### config.mk
export PLATFORM = ihp-sg13g2
export DESIGN_NAME = i_sync_filter
export DESIGN_NICKNAME = d
export VERILOG_FILES = /design/src/rtl/i_sync_filter.sv
export SDC_FILE = /design/constraint.sdc
export NUM_CORES = 1
export LEC_CHECK = 0
export BUFFER_PORTS_ARGS = -buffer_cell sg13g2_buf_2
export CORE_AREA = 20 20 83 86
export DETAILED_ROUTE_END_ITERATION = 6
export DIE_AREA = 0 0 103 106
export PLACE_DENSITY = 0.39
export SLEW_MARGIN = 20
export SYNTH_ARGS = -nofsm -noshare
export SYNTH_HDL_FRONTEND = slang
export SYNTH_SLANG_ARGS = --single-unit
export TNS_END_PERCENT = 1
### constraint.sdc
create_clock -name C -period 1.1 [get_ports C]
set_clock_uncertainty 0.15 [all_clocks]
set_input_delay 0.165 -clock C [delete_from_list [all_inputs] [get_ports C]]
set_output_delay 0.165 -clock C [all_outputs]
set_load 0.005 [all_outputs]
### src/rtl/i_sync_filter.sv
// rtl/i_sync_filter.sv - input synchronizer with programmable glitch filter and edge strobes
// Optional RISE/FALL strobe flops enabled by macro I_SYNC_FILTER_EDGE_EN.
module i_sync_filter #(
    parameter int SYNC_STAGES   = 2,
    parameter int FILTER_CYCLES = 4,
    parameter int INIT_VALUE    = 1'b0
) (
    input  logic C,
    input  logic R,
    input  logic I,
    input  logic EN,
    output logic O,
    output logic BUSY,
    output logic RISE,
    output logic FALL
);

    generate
        if (SYNC_STAGES < 2 || SYNC_STAGES > 4) begin : g_bad_sync
            $fatal(1, "%m: SYNC_STAGES=%0d illegal, legal range 2..4", SYNC_STAGES);
        end
        if (FILTER_CYCLES < 1 || FILTER_CYCLES > 255) begin : g_bad_filter
            $fatal(1, "%m: FILTER_CYCLES=%0d illegal, legal range 1..255", FILTER_CYCLES);
        end
        if (INIT_VALUE < 0 || INIT_VALUE > 1) begin : g_bad_init
            $fatal(1, "%m: INIT_VALUE=%0d illegal, legal values 0..1", INIT_VALUE);
        end
    endgenerate

    localparam logic       INIT_BIT = 1'(INIT_VALUE);
    localparam logic [7:0] CNT_MAX  = 8'(FILTER_CYCLES - 1);

    typedef enum logic {
        IDLE,
        QUALIFY
    } state_t;

    logic [SYNC_STAGES-1:0] sync_q;
    logic                   sync_s;
    logic                   o_q, o_d;
    logic [7:0]             cnt_q, cnt_d;
    state_t                 state_q, state_d;

    assign sync_s = sync_q[SYNC_STAGES-1];

    always_ff @(posedge C or posedge R) begin
        if (R) begin
            sync_q  <= {SYNC_STAGES{INIT_BIT}};
            o_q     <= INIT_BIT;
            cnt_q   <= 8'd0;
            state_q <= IDLE;
        end else begin
            sync_q  <= {sync_q[SYNC_STAGES-2:0], I};
            o_q     <= o_d;
            cnt_q   <= cnt_d;
            state_q <= state_d;
        end
    end

    // Any return of S to O, or EN low, discards all accumulated qualification.
    always_comb begin
        state_d = state_q;
        cnt_d   = cnt_q;
        o_d     = o_q;
        case (state_q)
            IDLE: begin
                cnt_d = 8'd0;
                if (EN && (sync_s != o_q)) begin
                    if (CNT_MAX == 8'd0) begin
                        o_d = sync_s;
                    end else begin
                        cnt_d   = 8'd1;
                        state_d = QUALIFY;
                    end
                end
            end
            QUALIFY: begin
                if (!EN || (sync_s == o_q)) begin
                    cnt_d   = 8'd0;
                    state_d = IDLE;
                end else if (cnt_q == CNT_MAX) begin
                    o_d     = sync_s;
                    cnt_d   = 8'd0;
                    state_d = IDLE;
                end else begin
                    cnt_d = cnt_q + 8'd1;
                end
            end
            default: begin
                cnt_d   = 8'd0;
                state_d = IDLE;
            end
        endcase
    end

    assign O    = o_q;
    assign BUSY = (cnt_q != 8'd0);

`ifdef I_SYNC_FILTER_EDGE_EN
    logic rise_q, fall_q;

    always_ff @(posedge C or posedge R) begin
        if (R) begin
            rise_q <= 1'b0;
            fall_q <= 1'b0;
        end else begin
            rise_q <= o_d & ~o_q;
            fall_q <= ~o_d & o_q;
        end
    end

    assign RISE = rise_q;
    assign FALL = fall_q;
`else
    assign RISE = 1'b0;
    assign FALL = 1'b0;
`endif

endmodule

==> results.cfg, run 1 <==
[run_status]
outcome = complete, no violations

[floorplan]
die_area_um2 = 10900
fp-row-count = 16
fp.dieW_um = 103
nWellTaps = 0
ios = 8
die_h_um = 106
coreArea_um2 = 3770
start_util_pct = 26.6

[synth]
muxShareOfSynthArea_pct = 1.99
seq_area_frac_synth_pct = 58.5
yosys.area_share.simple_pct = 21.1
synth_top_area_share_pct = 58.5
synth_xor_area_share_pct = 7.22
synth-compound-area-share_pct = 7.22
netlist_area_um2 = 1010
synthCells = 53
synth_area_leader_cell = dfrbpq_1
syn_area_per_cell_um2 = 19.0
ys_seq_elements = 12
ys_types = 18
synth_comb_area_leader = simple AND/OR/NAND/NOR gates
yosysWarningCount = 1
synthTopCellsByArea = dfrbpq_1 58%, a21oi_1 4.5%, xor2_1 4.3%

[layout]
fill_cells = 255
finalInstanceArea_um2 = 1180
nets = 77
antenna_cells = 0
layout-drive-gt1-share_pct = 26.8
seqCellArea_um2 = 595
multi_input_area_um2 = 383
area_delta_synth_final_pct = 17.0

[route]
routed-wl-metal3_um = 718
post-route-drc-count = 0
drt_iter0_markers = 26
wl_metal2_um = 827
drt-pass1-iter-count = 4
vias_per_cell = 5.69
post_drt_wl_per_cell_um = 22.0
drt-total-wl_um = 1560
num_vias = 404
ant_nets = 0
dr_wl_metal4_um = 16

[placed_design]
hpwlAfterDp_um = 1170
placed_area_um2 = 1080
gp_congestion = 0.466
port_buffers = 5

[sta]
finalSetupTns_ns = 0
period_share_pct = 98.6
worst_pin_slew_ns = 0.133
min_period_ns = 1.08
slew_headroom_pct = 94.7
finalHoldViolCount = 0
setup_viol = 0
max_freq_ghz = 0.922
drv_fanout = 0
rsz0062_at_grt = true
drv_slew = 0

[worst_hold_path]
hold_start = EN
min_path_type = primary input to flop
whs_path_depth = 3
whs_endpoint = state_q$_DFF_PP0_

[critical_path]
rrSetupSlack_ns = 0.03
cp.required_ns = 0.78
worstSetupPathType = flop to output pin
r2r_end = O$_DFFE_PP0P_
critPathMaxFanout = 2
cp.arrival_ns = 0.77
worstSetupStartpointType = flop
rr_worst_depth = 5
reg2reg_from = cnt_q[6]$_DFF_PP0_
critPathCaptureType = output pin

[clocking]
cts_tree = built
path_clk_slew_ns = 0.06
cts_inserted_buffers = 3
cts_buffer_depth = 2
clock-root-buffer = buf_2
htreeDepth = 1
cts_sinks = 12
clk_latency_ns = 0.16

[power]
ir_drop_v = 0.00356
p_leak_uw = 0.165
power.density_nw_per_um2 = 646

[grt]
first_global_vias = 410
grt_max_degree = 8
grt_first_pass_wirelength_um = 2440
grt_overflow = 0
grt_use_total_pct = 2.22
grt_antenna_before_repair = 0

[job]
cap_violations = 0
==> synth_stat cells <==
master / count
dfrbpq_1: 12
a21oi_1: 5
nor2_1: 5
nand2_1: 4
buf_1: 3
nand3_1: 3
o21ai_1: 3
or3_1: 3
xor2_1: 3
inv_1: 2
nand4_1: 2
xnor2_1: 2
and2_1: 1
and3_1: 1
mux2_2: 1
nor3_2: 1
nor4_2: 1
tielo: 1
==> cells by family (layout without fill, tap and decap cells) <==
group,Yosys count,after routing
xor+xnor,5,5
mux,1,1
flops,12,12
compound gates,8,8
buf+inv,5,22
other cells,1,2
simple gates,21,21
==> state kept, by name, summed over array words and instances, names as in the netlist <==
| register | cells |
|---|---|
| O | 1 |
| cnt_q | 8 |
| state_q | 1 |
| sync_q | 2 |
==> cell usage in the layout (no fill, tap or decap) <==
cell,count
xnor2_1,2
nand4_1,2
buf_2,10
dfrbpq_2,4
nand3_1,3
nor3_2,1
nor2_1,5
and3_1,1
nor4_2,1
nand2_1,3
or3_1,3
and2_2,1
a21oi_1,5
nand2_2,1
tielo,2
dfrbpq_1,8
dlygate4sd3_1,1
mux2_2,1
xor2_1,3
inv_1,2
o21ai_1,3
buf_1,9
==> worst max-delay path, stage by stage, from the launching register on <==
cell and delay [ns]:
dfrbpq_2 0.20, nor4_2 0.15, and2_2 0.14, nand2_2 0.04
buf_2 0.07
==> stage by stage <==
stage / setup slack, ns / hold WS, ns / cells / total power [µW] / utilization, %
CTS: -0.00302 / 0.00420 / 70 / 769 / 30.8
finish: 0.0155 / 0.0177 / 71 / 759 / 31.2
global route: -0.0514 / 0.0125 / 71 / 784 / 31.2
global placement: 0.0696 / 0.0340 / 62 / 629 / 28.7
detailed placement: 0.0952 / 0.0342 / 62 / 629 / 28.7
floorplan: 0.150 / 0.0336 / 54 / 617 / -
==> how the worst max path moves through the flow <==
stage	from	endpoint	slack, ns	cells past startpoint
2_1_floorplan	cnt_q[0]$_DFF_PP0_	cnt_q[7]$_DFF_PP0_	0.15	4
3_3_place_gp	cnt_q[2]$_DFF_PP0_	cnt_q[6]$_DFF_PP0_	0.07	4
3_5_place_dp	cnt_q[2]$_DFF_PP0_	cnt_q[6]$_DFF_PP0_	0.1	4
4_1_cts	cnt_q[6]$_DFF_PP0_	BUSY	-0.003	4
5_1_grt	cnt_q[5]$_DFF_PP0_	BUSY	-0.05	4
6_report	cnt_q[6]$_DFF_PP0_	BUSY	0.02	4
==> layout make-up <==
class                           instances  area share [%]
Multi-Input combinational cell         35            32.6
Inverter                                2           0.926
Sequential cell                        12            50.6
Tie cell                                2            1.23
Clock buffer                            3            2.31
Timing Repair Buffer                   17            12.3
==> metal layers <==
metal   GRT usage [%]  vias up  share of wire [%]
Metal4              0        0                1.0
Metal2           5.52      176                 53
Metal1              -      222                  -
Metal5              0        -                  0
Metal3           3.62        6                 46
==> power breakdown <==
part	switching [µW]	internal [µW]
combinational	14.6	12.0
clock	83.1	54.6
sequential	3.48	591
total	101	658
==> timing repair <==
action                                 in CTS  in global routing
hold buffers                                1                  0
resized for setup                           3                  3
setup endpoints to repair                   1                  4
pin swaps                                   2                  2
endpoints found under the hold margin       1                  0
setup buffers                               4                  1
Note: power is estimated with default switching activity, not from simulation.
==> inputs of run 2 (changes only) <==
--- a/config.mk
+++ b/config.mk
@@ -5,6 +5,7 @@
 export SDC_FILE = /design/constraint.sdc
 export NUM_CORES = 1
 export LEC_CHECK = 0
+export ABC_AREA = 1
 export BUFFER_PORTS_ARGS = -buffer_cell sg13g2_buf_2
 export CORE_AREA = 20 20 83 86
 export DETAILED_ROUTE_END_ITERATION = 6
==> results.cfg, run 2 <==
[run_status]
outcome = complete, no violations

[clocking]
clk_latency_ns = 0.17
clock-root-buffer = buf_2
htreeDepth = 1
cts_buffer_depth = 2
cts_sinks = 12
cts_inserted_buffers = 3
cts_tree = built
path_clk_slew_ns = 0.07

[synth]
seq_area_frac_synth_pct = 58.8
synth_top_area_share_pct = 58.8
synthTopCellsByArea = dfrbpq_1 59%, nor2_1 8.0%, inv_1 6.0%
syn_area_per_cell_um2 = 15.9
ys_seq_elements = 12
ys_types = 17
yosysWarningCount = 1
synth_area_leader_cell = dfrbpq_1
yosys-top-cells-count = 12 x dfrbpq_1, 11 x inv_1, 11 x nor2_1
post-synth-top-count-cell = dfrbpq_1
synth_ff_type = dfrbpq_1
synthCells = 63
netlist_area_um2 = 1000

[critical_path]
worstSetupPathType = flop to flop
cp.required_ns = 1.01
cpPeakStageDelay_ns = 0.21
critPathCaptureType = flop
path_common_cell = nand3_1
path_cells = nand3_1 > nor3_2 > nand3_1 > nand2b_2 > nor2b_2
crit_slowest_cell = dfrbpq_2
critPathMaxFanout = 4
worstSetupStartpointType = flop
cp.arrival_ns = 0.98

[sta]
drv_slew = 0
worst_pin_slew_ns = 0.239
setup_ws_ns = 0.0234
min_period_ns = 1.08
setup_viol = 0
finalHoldViolCount = 0
hold_slack_ns = 0.0526
max_freq_ghz = 0.929
slew_headroom_pct = 90.5
drv_fanout = 0
rsz0062_at_grt = true
period_share_pct = 97.9

[route]
num_vias = 435
drt-total-wl_um = 1620
ant_nets = 0
post-route-drc-count = 0
vias_per_cell = 5.44
post_drt_wl_per_cell_um = 20.2
drt-pass1-iter-count = 4
drt_iter0_markers = 15

[power]
p_leak_uw = 0.165
power.density_nw_per_um2 = 650
total_power_uw = 767
ir_drop_v = 0.00340

[layout]
nets = 86
fill_cells = 256
final_cell_mix = 10 x inv_1, 9 x nor2_1, 8 x dfrbpq_1, 8 x buf_2, 8 x buf_1
seqCellArea_um2 = 595
area_delta_synth_final_pct = 18.0
layout-drive-gt1-share_pct = 25.0
final_common_cell = inv_1
antenna_cells = 0
largest_register_ffs = 8
top_regs = cnt_q (8), sync_q (2)
finalInstanceArea_um2 = 1180
final_util_pct = 31.3
multi_input_area_um2 = 337
max_flop_register = cnt_q

[floorplan]
nWellTaps = 0
ios = 8
start_util_pct = 26.5
die_h_um = 106
coreArea_um2 = 3770
fp-row-count = 16
die_area_um2 = 10900
fp.dieW_um = 103

[grt]
grt_util_metal4_pct = 0
grt_use_total_pct = 2.24
use_metal2_pct = 5.43
grt-busiest-layer = Metal2
grt_first_pass_wirelength_um = 2550
grt_overflow = 0
metal3_usage_pct = 3.79
grt_antenna_before_repair = 0
first_global_vias = 430
grt_max_degree = 8

[job]
cap_violations = 0

[placed_design]
port_buffers = 5
hpwlAfterDp_um = 1260
placed_area_um2 = 1090
post-place-ws_ns = 0.0482
gp_congestion = 0.473

[worst_hold_path]
min_path_type = flop to flop
[run 2: final cells by class]
class	instances	share of cell area, %
clock buffer	3	2.31
inverter	11	5.23
multi-input combinational	37	28.6
sequential	12	50.5
tie	2	1.23
timing repair buffer	15	12.2
[run 2: worst max-delay path, delay by kind of cell (launching register included)]
kind | cells | cell delay (ns)
simple gates | 5 | 0.61
flops | 1 | 0.21
[run 2: timing repair]
| action | CTS | global route |
|---|---|---|
| pin swaps | 1 | 3 |
| setup endpoints to repair | 1 | 7 |
| setup buffers | 1 | 3 |
| gates resized for setup | 2 | 6 |
| hold endpoints to repair | 1 | 0 |
| hold buffers | 1 | 0 |
[run 2: through the flow]
step / cells / setup TNS, ns
after floorplan: 64 / 0
after global placement: 72 / 0
after detailed placement: 72 / 0
after CTS: 77 / 0
after global routing: 80 / -0.0391
final: 80 / 0
[run 2: final timing paths]
check / slack [ns] / depth (start not counted) / end / start
max in group asynchronous: 0.49 / 3 / state_q$_DFF_PP0_ / R
min in group asynchronous: 0.19 / 2 / cnt_q[5]$_DFF_PP0_ / R
worst max register to register: 0.02 / 5 / cnt_q[7]$_DFF_PP0_ / cnt_q[2]$_DFF_PP0_
worst min-delay path: 0.05 / 0 / sync_q[1]$_DFF_PP0_ / sync_q[0]$_DFF_PP0_
worst max-delay path: 0.02 / 5 / cnt_q[7]$_DFF_PP0_ / cnt_q[2]$_DFF_PP0_
worst min register to register: 0.05 / 0 / sync_q[1]$_DFF_PP0_ / sync_q[0]$_DFF_PP0_
[run 2: layer usage]
| layer | part of all wire (%) | routed length (µm) |
|---|---|---|
| Metal2 | 52 | 842 |
| Metal4 | 0 | 0 |
| Metal3 | 48 | 776 |
| Metal5 | 0 | 0 |
[run 2: logic make-up (layout without fill, tap and decap cells)]
| group | Yosys count | in the layout | share of synthesized area [%] |
|---|---|---|---|
| flip-flops | 12 | 12 | 58.8 |
| AO/OA/AOI/OAI | 5 | 5 | 4.54 |
| buffers and inverters | 13 | 29 | 7.44 |
| other | 1 | 2 | 0.726 |
| AND/OR/NAND/NOR | 32 | 32 | 28.5 |
[run 2: report_power, final]
| part | switching, µW | internal [µW] | total, µW |
|---|---|---|---|
| sequential | 2.10 | 591 | 593 |
| combinational | 16.0 | 13.5 | 29.6 |
| clock | 89.4 | 54.8 | 144 |
| total | 108 | 659 | 767 |
==> inputs of run 3 (changes only) <==
--- a/config.mk
+++ b/config.mk
@@ -7,10 +7,12 @@
 export LEC_CHECK = 0
 export ABC_AREA = 1
 export BUFFER_PORTS_ARGS = -buffer_cell sg13g2_buf_2
+export CELL_PAD_IN_SITES_DETAIL_PLACEMENT = 0
+export CELL_PAD_IN_SITES_GLOBAL_PLACEMENT = 1
 export CORE_AREA = 20 20 83 86
 export DETAILED_ROUTE_END_ITERATION = 6
 export DIE_AREA = 0 0 103 106
-export PLACE_DENSITY = 0.39
+export PLACE_DENSITY = 0.47
 export SLEW_MARGIN = 20
 export SYNTH_ARGS = -nofsm -noshare
 export SYNTH_HDL_FRONTEND = slang
==> results.cfg, run 3 (synthesis gave the netlist of run 2 again) <==
[run_status]
outcome = complete, no violations

[clocking]
cts_sinks = 12
clock-root-buffer = buf_2
cts_buffer_depth = 2
htreeDepth = 1
postCtsSetupRepairBufs = 0
cts_tree = built
path_clk_slew_ns = 0.07
clk_latency_ns = 0.17
cts_inserted_buffers = 3

[critical_path]
cp.required_ns = 0.78
worstSetupStartpointType = flop
critPathTopFamily = simple AND/OR/NAND/NOR gates
crit_slowest_cell = dfrbpq_2
reg2reg_from = cnt_q[2]$_DFF_PP0_
cp.arrival_ns = 0.76
r2r_end = cnt_q[7]$_DFF_PP0_
rrSetupSlack_ns = 0.03
critPathLaunch = cnt_q[5]$_DFF_PP0_
critPathCaptureType = output pin
critPathMaxFanout = 5
cpPeakStageDelay_ns = 0.22
path_cells = nor2_1 > and3_2 > nand2_1 > buf_2
crit_buf_inv = 1
rr_worst_depth = 5
worstSetupPathType = flop to output pin

[route]
post_drt_wl_per_cell_um = 19.7
drt-pass1-iter-count = 4
ant_nets = 0
post-route-drc-count = 0
vias_per_cell = 5.53
drt-total-wl_um = 1520
drt_iter0_markers = 13
dr_wl_metal4_um = 4
routed-wl-metal3_um = 732
num_vias = 426
wl_metal2_um = 784

[worst_hold_path]
min_path_type = primary input to flop
whs_path_depth = 3
whs_endpoint = O$_DFFE_PP0P_
hold_start = EN

[layout]
layout-drive-gt1-share_pct = 20.8
seqCellArea_um2 = 590
antenna_cells = 0
final_cell_mix = 11 x dfrbpq_1, 11 x nor2_1, 10 x inv_1
multi_input_area_um2 = 341
max_flop_register = cnt_q
area_delta_synth_final_pct = 15.6
top_regs = cnt_q (8), sync_q (2)
largest_register_ffs = 8
stdcell_count = 77
fill_cells = 272
nets = 83

[floorplan]
coreArea_um2 = 3770
start_util_pct = 26.5
die_area_um2 = 10900
nWellTaps = 0
die_h_um = 106
fp-row-count = 16
ios = 8
fp.dieW_um = 103

[power]
p_seq_share_pct = 77.7
internal_power_uw = 658
p_sw_uw = 104
p_leak_uw = 0.164
p_sw_share_pct = 13.6
total_power_uw = 762
pwr-share-comb_pct = 3.8
power.density_nw_per_um2 = 659
ir_drop_v = 0.00540
clockPowerShare_pct = 18.5

[sta]
worst_pin_slew_ns = 0.215
rsz0062_at_grt = true
slew_headroom_pct = 91.4
max_freq_ghz = 0.929
min_period_ns = 1.08
drv_fanout = 0
period_share_pct = 97.8
setup_viol = 0
finalHoldViolCount = 0
drv_slew = 0
finalSetupTns_ns = 0

[grt]
grt_max_degree = 8
grt_use_total_pct = 2.22
grt_overflow = 0
grt_first_pass_wirelength_um = 2550
grt_antenna_before_repair = 0
first_global_vias = 429

[placed_design]
port_buffers = 5
hpwlAfterDp_um = 1170
dp.cells = 73
gp_congestion = 0.487

[job]
cap_violations = 0
-- run 3: worst max-delay path by stage --
stage,end,cells after the start
floorplan,cnt_q[7]$_DFF_PP0_,5
global placement,cnt_q[7]$_DFF_PP0_,5
detailed placement,cnt_q[2]$_DFF_PP0_,7
CTS,BUSY,4
global route,cnt_q[5]$_DFF_PP0_,5
finish,BUSY,4
-- run 3: power groups by stage --
| stage | logic (µW) | registers (µW) | clock network, µW |
|---|---|---|---|
| 6_report | 28.9 | 592 | 141 |
| 3_3_place_gp | 27.1 | 604 | 0 |
| 5_1_grt | 33.1 | 590 | 166 |
| 3_5_place_dp | 27.1 | 604 | 0 |
| 2_1_floorplan | 12.9 | 603 | 0 |
| 4_1_cts | 29.3 | 592 | 148 |
-- run 3: area by class of cell --
type | instances | area share (%)
clock buffer | 3 | 2.35
sequential | 12 | 51.0
tie | 2 | 1.26
timing repair buffer | 12 | 10.5
inverter | 11 | 5.34
multi-input combinational | 37 | 29.5
-- run 3: per-layer routing --
metal	track usage [%]	vias up	share of wire, %
Metal3	3.82	4	48
Metal2	5.24	188	52
Metal4	0	0	0.26
Metal1	-	234	-
Metal5	0	-	0
-- run 3: metrics by stage --
stage	utilization, %	area, µm²	hold WS, ns	setup slack, ns
after global routing	30.6	1160	0.0436	-0.0760
after floorplan	-	1010	0.0336	0.123
after detailed placement	29.1	1100	0.0365	0.0902
after CTS	30.2	1140	0.0358	0.00128
final	30.6	1160	0.0450	0.0239
after global placement	29.1	1100	0.0358	0.0583
-- run 3: what timing repair did --
| item | CTS | global route |
|---|---|---|
| gates resized for setup | 1 | 3 |
| hold buffers | 1 | 0 |
| hold endpoints to repair | 1 | 0 |
| cloned | 0 | 0 |
| endpoints found under the setup margin | 1 | 5 |
-- run 3: worst register-to-register path, stage by stage (launching register included) --
cell	delay, ns
dfrbpq_1	0.21
nand3_1	0.18
nor3_2	0.15
nand3_1	0.14
nand2b_2	0.05
nor2b_2	0.09
